$ cat src/rtl/hamming_pkg.sv
// hamming_pkg: shared widths and FSM state type for the Hamming(7,4) sequencer
package hamming_pkg;
  localparam int DATA_W = 4;
  localparam int WORD_W = 7;
  localparam int SYN_W  = 3;
  typedef enum logic [2:0] {IDLE, ENC, INJ, CHK, HOLD} state_t;
endpackage

$ cat src/rtl/module_hamming_ctrl_if.sv
// module_hamming_ctrl_if: request, datapath and result signals of the Hamming sequencer
interface module_hamming_ctrl_if import hamming_pkg::*; #(parameter int CNT_W = 8);
  logic              start_i;
  logic [DATA_W-1:0] data_i;
  logic [WORD_W-1:0] err_mask_i;
  logic [DATA_W-1:0] enc_data_o;
  logic [WORD_W-1:0] enc_word_i;
  logic [WORD_W-1:0] chk_word_o;
  logic [SYN_W-1:0]  syndrome_i;
  logic [DATA_W-1:0] corrected_i;
  logic              busy_o;
  logic              done_o;
  logic [DATA_W-1:0] result_o;
  logic [DATA_W-1:0] led_o;
  logic              error_o;
  logic              miscorr_o;
  logic [CNT_W-1:0]  err_cnt_o;
  modport master (
    output start_i, data_i, err_mask_i, enc_word_i, syndrome_i, corrected_i,
    input  enc_data_o, chk_word_o, busy_o, done_o, result_o, led_o, error_o, miscorr_o, err_cnt_o
  );
  modport slave (
    input  start_i, data_i, err_mask_i, enc_word_i, syndrome_i, corrected_i,
    output enc_data_o, chk_word_o, busy_o, done_o, result_o, led_o, error_o, miscorr_o, err_cnt_o
  );
endinterface

$ cat src/rtl/module_hold_timer.sv
// module_hold_timer: loadable down-counter timing the result hold window
module module_hold_timer #(parameter int HOLD_CYCLES = 4) (
  input  logic clk_i,
  input  logic rst_n_i,
  input  logic load_i,
  input  logic dec_i,
  output logic zero_o
);
  localparam int W = HOLD_CYCLES > 1 ? $clog2(HOLD_CYCLES) : 1;
  logic [W-1:0] cnt_q;
  // load HOLD_CYCLES-1 so the zero flag rises on the last hold cycle
  always_ff @(posedge clk_i or negedge rst_n_i)
    if (!rst_n_i) cnt_q <= '0;
    else if (load_i) cnt_q <= W'(HOLD_CYCLES - 1);
    else if (dec_i && cnt_q != '0) cnt_q <= cnt_q - 1'b1;
  assign zero_o = cnt_q == '0;
endmodule

$ cat src/rtl/module_hamming_ctrl.sv
// module_hamming_ctrl: sequences encode, error injection, check and result hold
module module_hamming_ctrl import hamming_pkg::*; #(
  parameter int HOLD_CYCLES = 4,
  parameter int CNT_W       = 8
) (
  input  logic clk_i,
  input  logic rst_n_i,
  module_hamming_ctrl_if.slave bus
);
  state_t            state_q;
  logic [DATA_W-1:0] data_q;
  logic [WORD_W-1:0] mask_q;
  logic [WORD_W-1:0] word_q;
  logic [WORD_W-1:0] chk_q;
  logic [DATA_W-1:0] result_q;
  logic              error_q;
  logic              miscorr_q;
  logic              done_q;
  logic              busy_q;
  logic [CNT_W-1:0]  cnt_q;
  logic              hold_zero;
  module_hold_timer #(.HOLD_CYCLES(HOLD_CYCLES)) u_timer (
    .clk_i   (clk_i),
    .rst_n_i (rst_n_i),
    .load_i  (state_q == CHK),
    .dec_i   (state_q == HOLD),
    .zero_o  (hold_zero)
  );
  // transaction sequencer; results persist until the next check
  always_ff @(posedge clk_i or negedge rst_n_i)
    if (!rst_n_i) begin
      state_q   <= IDLE;
      data_q    <= '0;
      mask_q    <= '0;
      word_q    <= '0;
      chk_q     <= '0;
      result_q  <= '0;
      error_q   <= 1'b0;
      miscorr_q <= 1'b0;
      done_q    <= 1'b0;
      busy_q    <= 1'b0;
      cnt_q     <= '0;
    end else begin
      done_q <= 1'b0;
      case (state_q)
        IDLE: if (bus.start_i) begin
          data_q  <= bus.data_i;
          mask_q  <= bus.err_mask_i;
          busy_q  <= 1'b1;
          state_q <= ENC;
        end
        ENC: begin
          word_q  <= bus.enc_word_i;
          state_q <= INJ;
        end
        INJ: begin
          chk_q   <= word_q ^ mask_q;
          state_q <= CHK;
        end
        CHK: begin
          result_q  <= bus.corrected_i;
          error_q   <= |bus.syndrome_i;
          miscorr_q <= bus.corrected_i != data_q;
          if (|bus.syndrome_i && !(&cnt_q)) cnt_q <= cnt_q + 1'b1;
          done_q    <= 1'b1;
          state_q   <= HOLD;
        end
        HOLD: if (hold_zero) begin
          busy_q  <= 1'b0;
          state_q <= IDLE;
        end
        default: state_q <= IDLE;
      endcase
    end
  assign bus.enc_data_o = data_q;
  assign bus.chk_word_o = chk_q;
  assign bus.busy_o     = busy_q;
  assign bus.done_o     = done_q;
  assign bus.result_o   = result_q;
  assign bus.led_o      = result_q;
  assign bus.error_o    = error_q;
  assign bus.miscorr_o  = miscorr_q;
  assign bus.err_cnt_o  = cnt_q;
endmodule

$ cat src/flat_wrapper.sv
// flat-port wrapper written by rule: the top's interface ports become plain ports
module module_hamming_ctrl_flat import hamming_pkg::*;
#(
  parameter int HOLD_CYCLES = 4,
  parameter int CNT_W       = 8
)
  (clk_i, rst_n_i, bus_start_i, bus_data_i, bus_err_mask_i, bus_enc_word_i, bus_syndrome_i, bus_corrected_i, bus_enc_data_o, bus_chk_word_o, bus_busy_o, bus_done_o, bus_result_o, bus_led_o, bus_error_o, bus_miscorr_o, bus_err_cnt_o);
  module_hamming_ctrl_if #(.CNT_W(CNT_W)) bus_i ();
  input  logic clk_i;
  input  logic rst_n_i;
  input wire logic [$bits(bus_i.start_i)-1:0] bus_start_i;
  input wire logic [$bits(bus_i.data_i)-1:0] bus_data_i;
  input wire logic [$bits(bus_i.err_mask_i)-1:0] bus_err_mask_i;
  input wire logic [$bits(bus_i.enc_word_i)-1:0] bus_enc_word_i;
  input wire logic [$bits(bus_i.syndrome_i)-1:0] bus_syndrome_i;
  input wire logic [$bits(bus_i.corrected_i)-1:0] bus_corrected_i;
  output wire logic [$bits(bus_i.enc_data_o)-1:0] bus_enc_data_o;
  output wire logic [$bits(bus_i.chk_word_o)-1:0] bus_chk_word_o;
  output wire logic [$bits(bus_i.busy_o)-1:0] bus_busy_o;
  output wire logic [$bits(bus_i.done_o)-1:0] bus_done_o;
  output wire logic [$bits(bus_i.result_o)-1:0] bus_result_o;
  output wire logic [$bits(bus_i.led_o)-1:0] bus_led_o;
  output wire logic [$bits(bus_i.error_o)-1:0] bus_error_o;
  output wire logic [$bits(bus_i.miscorr_o)-1:0] bus_miscorr_o;
  output wire logic [$bits(bus_i.err_cnt_o)-1:0] bus_err_cnt_o;
  assign bus_i.start_i = bus_start_i;
  assign bus_i.data_i = bus_data_i;
  assign bus_i.err_mask_i = bus_err_mask_i;
  assign bus_i.enc_word_i = bus_enc_word_i;
  assign bus_i.syndrome_i = bus_syndrome_i;
  assign bus_i.corrected_i = bus_corrected_i;
  assign bus_enc_data_o = bus_i.enc_data_o;
  assign bus_chk_word_o = bus_i.chk_word_o;
  assign bus_busy_o = bus_i.busy_o;
  assign bus_done_o = bus_i.done_o;
  assign bus_result_o = bus_i.result_o;
  assign bus_led_o = bus_i.led_o;
  assign bus_error_o = bus_i.error_o;
  assign bus_miscorr_o = bus_i.miscorr_o;
  assign bus_err_cnt_o = bus_i.err_cnt_o;
  module_hamming_ctrl #(.HOLD_CYCLES(HOLD_CYCLES), .CNT_W(CNT_W)) u_core (.clk_i(clk_i), .rst_n_i(rst_n_i), .bus(bus_i));
endmodule
$ cat config.mk
export PLATFORM = asap7
export DESIGN_NAME = module_hamming_ctrl_flat
export DESIGN_NICKNAME = d
export VERILOG_FILES = /design/src/rtl/hamming_pkg.sv /design/src/rtl/module_hamming_ctrl_if.sv /design/src/rtl/module_hold_timer.sv /design/src/rtl/module_hamming_ctrl.sv /design/src/flat_wrapper.sv
export SDC_FILE = /design/constraint.sdc
export NUM_CORES = 1
export LEC_CHECK = 0
export BUFFER_PORTS_ARGS = -buffer_cell BUFx2_ASAP7_75t_R
export CORE_AREA = 0.8 0.8 12.3 12.5
export CORNER = TC
export CTS_BUF_LIST = BUFx2_ASAP7_75t_R
export CTS_CLUSTER_SIZE = 20
export DETAILED_ROUTE_END_ITERATION = 8
export DIE_AREA = 0 0 13.1 13.3
export PLACE_DENSITY = 0.55
export SYNTH_ARGS = -nofsm -noshare
export SYNTH_HDL_FRONTEND = slang
export SYNTH_SLANG_ARGS = --single-unit
$ cat constraint.sdc
# times in ps, capacitances in fF
create_clock -name clk_i -period 652 [get_ports clk_i]
set_input_delay 65.2 -clock clk_i [delete_from_list [all_inputs] [get_ports clk_i]]
set_output_delay 65.2 -clock clk_i [all_outputs]
set_load 0.5 [all_outputs]
==> metrics.md, run 1 <==
| Metric | Value |
|---|---|
| Tmin final | 281.3 ps |
| Clk Latency, worst-skew pair | around 55 ps |
| CP Buf/Inv Count | 1 |
| Unrepaired setup endpoints after global routing | no |
| PortBufs | 58 |
| Switching share of power | 35.34% |
| Post-CTS Setup Repair Bufs | 0 |
| Clock Power Share | under 10% |
| Wl on M2 | about 250 um |
| Reg clk slew, reported paths | 41 ps |
| Wire per inst | 1.514 um |
| Internal | 0.2543 mW |
| HP Class | primary input to flop |
| Leakage | 24.43 nW |
| Die W | 13.10 um |
| CTS Buffer Depth | 2 |
| Fillers | 653 |
| Starting DRC count in detailed routing | 73 |
| RR Startpoint | u_core.state_q[2] |
| Post-DP HPWL | 438.5 um |
| Critical path's slowest cell | DFFASRHQNx1 |
| Fraction of registers with async set/reset | 100.0% |
| Gr usage total | under 10% |
| Die ar. | 174.2 um^2 |
| Vias in the first global route | 2,070 |
| DRC Markers | 0 |
| IO Count | 59 |
| Worst-path fanout max | 10 |
| Layout Nets | ~340 |
| Outcome | complete, no violations |
| Number of buffers created by CTS | 5 |
| Cells after Synth | 213 |
| Cell count of the worst hold path | 2 |
| Worst EP required | 692 ps |
| Post-Route WL | 601 um |
| Layout cell share with drive strength beyond 1 | 34.73% |
| Vias per inst | 5.471 |
| Unique cell type count in the Yosys netlist | 26 |
| Final hold violation count | 0 |
| Placed instance area | 40.05 um^2 |
| Worst Path Arrival | 322 ps |
| Max Cap Viol | 0 |
| M3 wire length | approximately 270 um |
| Share of total power in combinational logic | 46.4% |
| ANT nets after route | 0 |
| Post-synthesis sequential area ratio | 53.83% |
| H-tree depth | 2 |
| Main synth FF type | DFFASRHQNx1 |
| Crit start category | flop |
| Maximum clock rate | approximately 3.6 GHz |
| Final instance area | about 41 um^2 |
| Flop-to-flop setup slack | 371 ps |
| Synthesis-stage register bit count | 46 |
| # hold bufs at CTS | 0 |
| Root Driver | BUFx2 |
| Grt ovf | 0 |
| Pwr dens | approximately 9700 nW/um^2 |
| Worst Skew | 5.701 ps |
| Hold Path Origin | bus_data_i[1] |
| Critical-path cell list | INVx5 > OR4x1 > OR5x1 > XNOR2x1 |
| Final Slew Violations | 0 |
| Crit-path max cell delay | 100 ps |
| Crit-path leading delay family | simple AND/OR/NAND/NOR gates |
| Final hold slack | 22.34 ps |
| Post-CTS sizing | 0 |
| CP Capture Type | flop |
| Most frequent cells in the layout | BUFx2, DFFASRHQNx1, TIEHIx1, INVx1, AO21x1 |
| Vias | 2,172 |
| CTS tree | built |
| Final Cycle Share | 43.15% |
| Worst Max-Slew Pin Slew | between 200 and 250 ps |
| VDD IR max | 1.290 mV |
| Setup TNS | 0 ps |
| Commonest non-fill, non-tap cell in the layout | BUFx2 |
| Post-Syn Area | ~32 um^2 |
| Pre-antenna DRT Iters | 3 |
| Switch Pwr | 0.1390 mW |
| Avg Cell Area, Syn | 0.1521 um^2 |
| Initial Util | around 24% |
| P&R area growth vs syn | 25.20% |
| M4 Wirelength | between 50 and 60 um |
| Largest net degree at the start of global routing | 47 |
| Placer Congestion | between 0.5 and 0.6 |
| Final setup violation count | 0 |
| Register share of total power | 44.4% |
| First-pass GRT wire length | between 900 and 1000 um |
| Site Rows | 43 |
| Synthesis Warnings | 1 |
| R2r worst-path depth | 4 |
| Slew HR | 36.96% |
| N_diodes | 0 |
| Hold Crit Endpoint | u_core.bus.enc_data_o[1] |
| Reg2reg end | u_core.bus.err_cnt_o[3] |
| Placeable Area | about 130 um^2 |
| Clk sinks | 46 |
| Critical Setup Path Class | flop to flop |
| Die height | 13.30 um |
how the worst max path moves through the flow:
stage	from	end	cells after the start
3_3_place_gp	u_core.state_q[2]	u_core.bus.err_cnt_o[3]	4
3_5_place_dp	u_core.state_q[2]	u_core.bus.err_cnt_o[3]	4
5_1_grt	u_core.state_q[2]	u_core.bus.err_cnt_o[3]	4
6_report	u_core.state_q[2]	u_core.bus.err_cnt_o[3]	4
4_1_cts	u_core.state_q[2]	u_core.bus.err_cnt_o[3]	4
2_1_floorplan	u_core.bus.err_cnt_o[0]	u_core.bus.err_cnt_o[3]	5
power by group through the flow:
stage	clock network [mW]	registers [mW]	logic, mW
finish	0.0360	0.175	0.183
global route	0.0395	0.178	0.194
CTS	0.0372	0.175	0.185
detailed placement	0	0.178	0.185
global placement	0	0.178	0.184
floorplan	0	0.168	0.158
synthesized netlist by cell type (5+ instances only):
cell / count / area (um^2)
XOR2x2: 11 / 1.764
OR2x2: 8 / 0.6998
OR4x1: 5 / 0.5103
AOI21x1: 5 / 0.5832
AND3x1: 5 / 0.4374
DFFASRHQNx1: 46 / 17.44
NOR2x1: 20 / 1.750
BUFx2: 8 / 0.5832
AO21x1: 23 / 2.012
AND2x2: 8 / 0.6998
OR3x1: 6 / 0.5249
INVx1: 33 / 1.443
OA21x2: 12 / 1.225
registers in the layout (all words and copies together), names as in the netlist, 2 cells and up:
name	cells
u_core.bus.chk_word_o	7
u_core.bus.enc_data_o	4
u_core.bus.err_cnt_o	8
u_core.bus.led_o	4
u_core.mask_q	7
u_core.state_q	3
u_core.u_timer.cnt_q	2
u_core.word_q	7
kinds of logic (layout without fill, tap and decap cells):
kind of cell	count (synthesis)	count (layout)	share of synthesized area, %
and+or+nand+nor	60	60	17.24
buffers and inverters	47	100	8.191
DFF	46	46	53.83
AOI/OAI and AO/OA	45	45	13.59
xor gates and xnor gates	14	14	7.021
other	1	46	0.1350
layer usage:
layer,part of all wire (%),up-vias,global-route usage [%]
M1,-,817,-
M2,42,1213,10.06
M3,45,109,7.956
M4,9.2,33,1.996
M5,3.7,0,1.407
M6,0,0,0
M7,0,-,0
final cells by class:
type	instances	area [um^2]	share of cell area (%)
clock buffers	7	0.5103	1.258
inverters	35	1.604	3.954
multi-input cells	119	12.26	30.23
flip-flops and latches	46	17.44	42.99
well taps	86	2.508	6.183
tie cells	46	2.012	4.960
repair buffers	58	4.228	10.42
through the flow:
step / utilization (%) / std cells / setup WS [ps] / power [mW]
floorplan: - / 258 / 405.3 / 0.3259
global placement: 30.13 / 390 / 374.0 / 0.3613
detailed placement: 30.13 / 390 / 369.2 / 0.3626
CTS: 30.52 / 397 / 371.0 / 0.3973
global route: 30.52 / 397 / 363.7 / 0.4117
finish: 30.52 / 397 / 370.7 / 0.3933
(Power assumes the default switching activity.)
==> run 2, diff against run 1 <==
Clock period 652 ps to 270 ps, I/O delays scaled along.
==> run 2 against run 1 <==
Hold slack got worse by 19 ps. Register-to-register slack worse by 340 ps. Critical path depth grew 1. Highest routed layer unchanged.
==> metrics.md, run 2 (synthesized netlist as in run 1, its figures left out) <==
| Metric | Value |
|---|---|
| Outcome | complete, no violations |
| IO Count | approximately 60 |
| Worst Max-Slew Pin Slew | 207.2 ps |
| Grt ovf | 0 |
| Die W | ~13 um |
| Reg clk slew, reported paths | 45 ps |
| Critical Setup Path Class | flop to flop |
| M4 Wirelength | 54 um |
| Wire per inst | around 1.4 um |
| Setup TNS | 0 ps |
| Final setup violation count | 0 |
| Vias | approximately 2,300 |
| Largest net degree at the start of global routing | between 40 and 50 |
| Site Rows | 43 |
| Number of placed cells counting well taps | 399 |
| Crit start category | flop |
| Tmin final | ~240 ps |
| Post-Route WL | 624 um |
| Die height | 13.30 um |
| Placer Congestion | 0.5245 |
| Wl on M2 | 258 um |
| Clk sinks | 46 |
| Gr usage total | 4.530% |
| Worst-path fanout max | 6 |
| Cell Count, Final, Fillers Out | about 450 |
| Layout cell share with drive strength beyond 1 | 43.77% |
| P&R area growth vs syn | 36.81% |
| CTS tree | built |
| Post-CTS sizing | 0 |
| Leakage | approximately 29 nW |
| VDD IR max | approximately 3.4 mV |
| Root Driver | BUFx2 |
| PortBufs | 58 |
| Final Cycle Share | 89.96% |
| Tot Pwr | between 0.9 and 1 mW |
| Die ar. | 174.2 um^2 |
| HP Class | primary input to flop |
| M3 wire length | approximately 300 um |
| # hold bufs at CTS | 40 |
| Pre-antenna DRT Iters | 2 |
| Initial Util | about a quarter |
| N_diodes | 0 |
| Most frequent cells in the layout | BUFx2, DFFASRHQNx1, TIEHIx1, INVx1, AO21x1 |
| CP Capture Type | flop |
| Final hold violation count | 0 |
| Worst Skew | 6.031 ps |
| Vias per inst | just over 5 |
| Layout Nets | 388 |
| Placeable Area | 132.9 um^2 |
| Number of buffers created by CTS | 5 |
| ANT nets after route | 0 |
| Clk Latency, worst-skew pair | 58 ps |
| Unrepaired setup endpoints after global routing | no |
| Worst Path Arrival | roughly 300 ps |
| Commonest non-fill, non-tap cell in the layout | BUFx2 |
| Slew HR | approximately a third |
| Post-DP HPWL | around 460 um |
| DRC Markers | 0 |
| Maximum clock rate | 4.117 GHz |
| Worst EP required | approximately 330 ps |
| Starting DRC count in detailed routing | 68 |
| Final hold slack | 2.906 ps |
| Final Slew Violations | 0 |
| Post-CTS Setup Repair Bufs | 0 |
| Max Cap Viol | 0 |
| Pwr dens | 22,230 nW/um^2 |
| Vias in the first global route | ~2,200 |
| Largest register FFs | 8 |
| CTS Buffer Depth | 2 |
| First-pass GRT wire length | around 1000 um |
| H-tree depth | 2 |
[run 2: critical path: stages (launching register included)]
cell and delay (ps):
DFFASRHQNx1 79, INVx5 14, OR4x1 53, BUFx3 33, OR5x1 47, OA21x2 19
[run 2: final timing paths]
| path | startpoint | end | slack, ps | cells past startpoint |
|---|---|---|---|---|
| hold / removal | bus_syndrome_i[1] | u_core.bus.error_o | 3 | 4 |
| min in group asynchronous | rst_n_i | u_core.bus.done_o | 4 | 1 |
| setup reg to reg | u_core.state_q[2] | u_core.bus.err_cnt_o[6] | 27 | 5 |
| setup / recovery | u_core.state_q[2] | u_core.bus.err_cnt_o[6] | 27 | 5 |
| hold reg to reg | u_core.bus.busy_o | u_core.bus.busy_o | 54 | 1 |
| max in group asynchronous | rst_n_i | u_core.mask_q[2] | 221 | 1 |
[run 2: layout make-up]
cell class / instances / area, um^2
well taps: 86 / 2.508
clock buffers: 5 / 0.3645
repair buffers: 107 / 7.932
clock inverters: 3 / 0.2041
multi-input cells: 119 / 12.26
tie cells: 46 / 2.012
flip-flops and latches: 46 / 17.44
inverters: 35 / 1.604
fillers: 673 / 88.59
[run 2: routing by layer]
layer,part of all wire (%),up-vias,GRT usage [%]
M7,0,-,0
M6,0,0,0
M5,2.7,0,1.288
M4,8.7,32,2.113
M3,47,101,8.979
M2,41,1259,9.861
M1,-,915,-
[run 2: power by group]
group | switching, mW | total, mW | internal (mW)
Clock | 0.0670 | 0.0900 | 0.0230
Sequential | 0.0736 | 0.405 | 0.332
Combinational | 0.207 | 0.490 | 0.282
[run 2: per-stage QoR]
stage                     setup WS [ps]  utilization (%)  instance area [um^2]
final                             27.10            33.35                 44.32
after global routing              22.76            33.35                 44.32
after CTS                         26.83            33.35                 44.32
after detailed placement          26.55            30.73                 40.84
after global placement            30.06            30.73                 40.84
after floorplan                   23.33                -                 34.37
==> run 3, diff against run 2 <==
Settings changed: PLACE_DENSITY 0.55 to 0.56, SLEW_MARGIN set to 20.
Clock period 270 ps to 200 ps, I/O delays scaled along.
==> run 3 against run 2 <==
Via count grew 8.1%. First-iteration DRC count shrank 69%. Clock-buffer cell count is the same. Register-to-register slack lost 54 ps. Non-clock buffer count grew 36. Critical path type unchanged. The run now ends with negative setup slack unresolved.
==> metrics.md, run 3 (synthesized netlist as in run 1, its figures left out) <==
| Metric | Value |
|---|---|
| Outcome | finished, violations left |
| Failing checks | negative setup slack |
| Root Driver | BUFx2 |
| Final hold violation count | 0 |
| Maximum clock rate | 4.406 GHz |
| P&R area growth vs syn | 55.13% |
| CTS tree | built |
| Setup TNS | -716.9 ps |
| Largest register FFs | 8 |
| Clk Latency, worst-skew pair | 59 ps |
| Clk sinks | 46 |
| M4 Wirelength | 48 um |
| Number of buffers created by CTS | 5 |
| Starting DRC count in detailed routing | 21 |
| Tmin final | 227.0 ps |
| R2r worst-path depth | 5 |
| PortBufs | 58 |
| Unrepaired setup endpoints after global routing | yes |
| Worst Skew | 5.490 ps |
| Placer Congestion | 0.4998 |
| Initial Util | 24.37% |
| Site Rows | 43 |
| Slew HR | 79.81% |
| Flop-to-flop setup slack | -27 ps |
| Worst Max-Slew Pin Slew | 64.61 ps |
| Vias | between 2,000 and 2,500 |
| Wl on M2 | 262 um |
| First-pass GRT wire length | 1115 um |
| Leakage | around 38 nW |
| Worst-path fanout max | 6 |
| Wire per inst | 1.410 um |
| Vias per inst | about 5.2 |
| Vias in the first global route | around 2,500 |
| Die height | ~13 um |
| Critical-path cell list | INVx5 > OR4x1 > BUFx3 > OR4x1 > OA21x2 |
| CP dominant cell by count | OR4x1 |
| Critical path's slowest cell | DFFASRHQNx1 |
| Post-DP HPWL | 484.4 um |
| Crit-path max cell delay | 80 ps |
| Final hold slack | around 0.6 ps |
| Final setup violation count | 43 |
| Pwr dens | 31,740 nW/um^2 |
| Reg clk slew, reported paths | 45 ps |
| CP Capture Type | flop |
| Most frequent cells in the layout | BUFx2, DFFASRHQNx1, TIEHIx1, BUFx3 |
| Worst EP required | about 260 ps |
| Final Cycle Share | 113.5% |
| Die W | 13.10 um |
| Final Slew Violations | 0 |
| RR Startpoint | u_core.state_q[2] |
| Layout cell share with drive strength beyond 1 | 56.17% |
| Worst Path Arrival | 287 ps |
| Max Cap Viol | 0 |
| H-tree depth | 2 |
| Layout Nets | 424 |
| IO Count | 59 |
| Critical Setup Path Class | flop to flop |
| ANT nets after route | 0 |
| Grt ovf | 0 |
| Reg2reg end | u_core.bus.err_cnt_o[5] |
| Tot Pwr | 1.595 mW |
| Die ar. | 174.2 um^2 |
| Final worst setup slack | -26.97 ps |
| CTS Buffer Depth | 2 |
| Commonest non-fill, non-tap cell in the layout | BUFx2 |
| Crit start category | flop |
| Placeable Area | between 100 and 150 um^2 |
| M3 wire length | between 300 and 400 um |
| N_diodes | 0 |
| Pre-antenna DRT Iters | 3 |
| DRC Markers | 0 |
| Gr usage total | under 10% |
| Post-Route WL | 681 um |
| VDD IR max | 5.382 mV |
| HP Class | primary input to async pin |
| Largest net degree at the start of global routing | 33 |
## run 3: changes by cell type in the layout (fill, tap and decap cells not counted), sizes merged
cell	before	now
BUF	112	148
## run 3: area by class of cell
class | count | area (um^2)
tie | 46 | 2.012
clock inverter | 3 | 0.2041
inverter | 35 | 1.779
tap | 86 | 2.508
timing repair buffer | 143 | 12.29
multi-input combinational | 119 | 13.66
clock buffer | 5 | 0.3645
sequential | 46 | 17.44
fill | 664 | 82.65
## run 3: stage by stage
step           cells  worst slack, ps  instance area (um^2)  utilization (%)
2_1_floorplan    258           -35.84                 34.58                -
3_3_place_gp     416           -19.99                 42.69            32.12
3_5_place_dp     416           -22.38                 42.69            32.12
4_1_cts          478           -24.15                 48.42            36.43
5_1_grt          483           -32.96                 50.26            37.81
6_report         483           -26.97                 50.26            37.81
## run 3: critical path: cells and delay by family, from the launching register on
kind	cells	cell delay [ps]
AO/OA/AOI/OAI	1	18
AND/OR/NAND/NOR	2	86
flip-flops	1	80
buffers and inverters	2	43
## run 3: metal layers
layer	up-vias	track usage, %	part of all wire, %
M7	-	0	0
M6	0	0	0
M5	0	2.122	4.1
M4	36	1.808	7.0
M3	109	9.896	50
M2	1360	10.88	38
M1	989	-	-
## run 3: worst max path at each step
| stage | slack [ps] | start | endpoint |
|---|---|---|---|
| floorplan | -36 | u_core.state_q[2] | u_core.bus.err_cnt_o[3] |
| global placement | -20 | u_core.state_q[2] | u_core.bus.err_cnt_o[3] |
| detailed placement | -22 | u_core.state_q[2] | u_core.bus.err_cnt_o[3] |
| CTS | -24 | u_core.state_q[2] | u_core.bus.err_cnt_o[3] |
| global route | -33 | u_core.state_q[2] | u_core.bus.err_cnt_o[5] |
| finish | -27 | u_core.state_q[2] | u_core.bus.err_cnt_o[5] |
## run 3: report_power, final
| group | leakage, nW | switching, mW | internal (mW) |
|---|---|---|---|
| sequential | 8.06 | 0.0943 | 0.448 |
| combinational | 29.1 | 0.369 | 0.561 |
| clock | 0.546 | 0.0918 | 0.0306 |
## run 3: what timing repair did
item / CTS / global route
endpoints found under the setup margin: 50 / 54
cloned: 2 / 0
hold endpoints to repair: 36 / 0
hold buffers: 42 / 0
setup buffers: 10 / 5
resized for setup: 33 / 22
pin swaps: 17 / 5
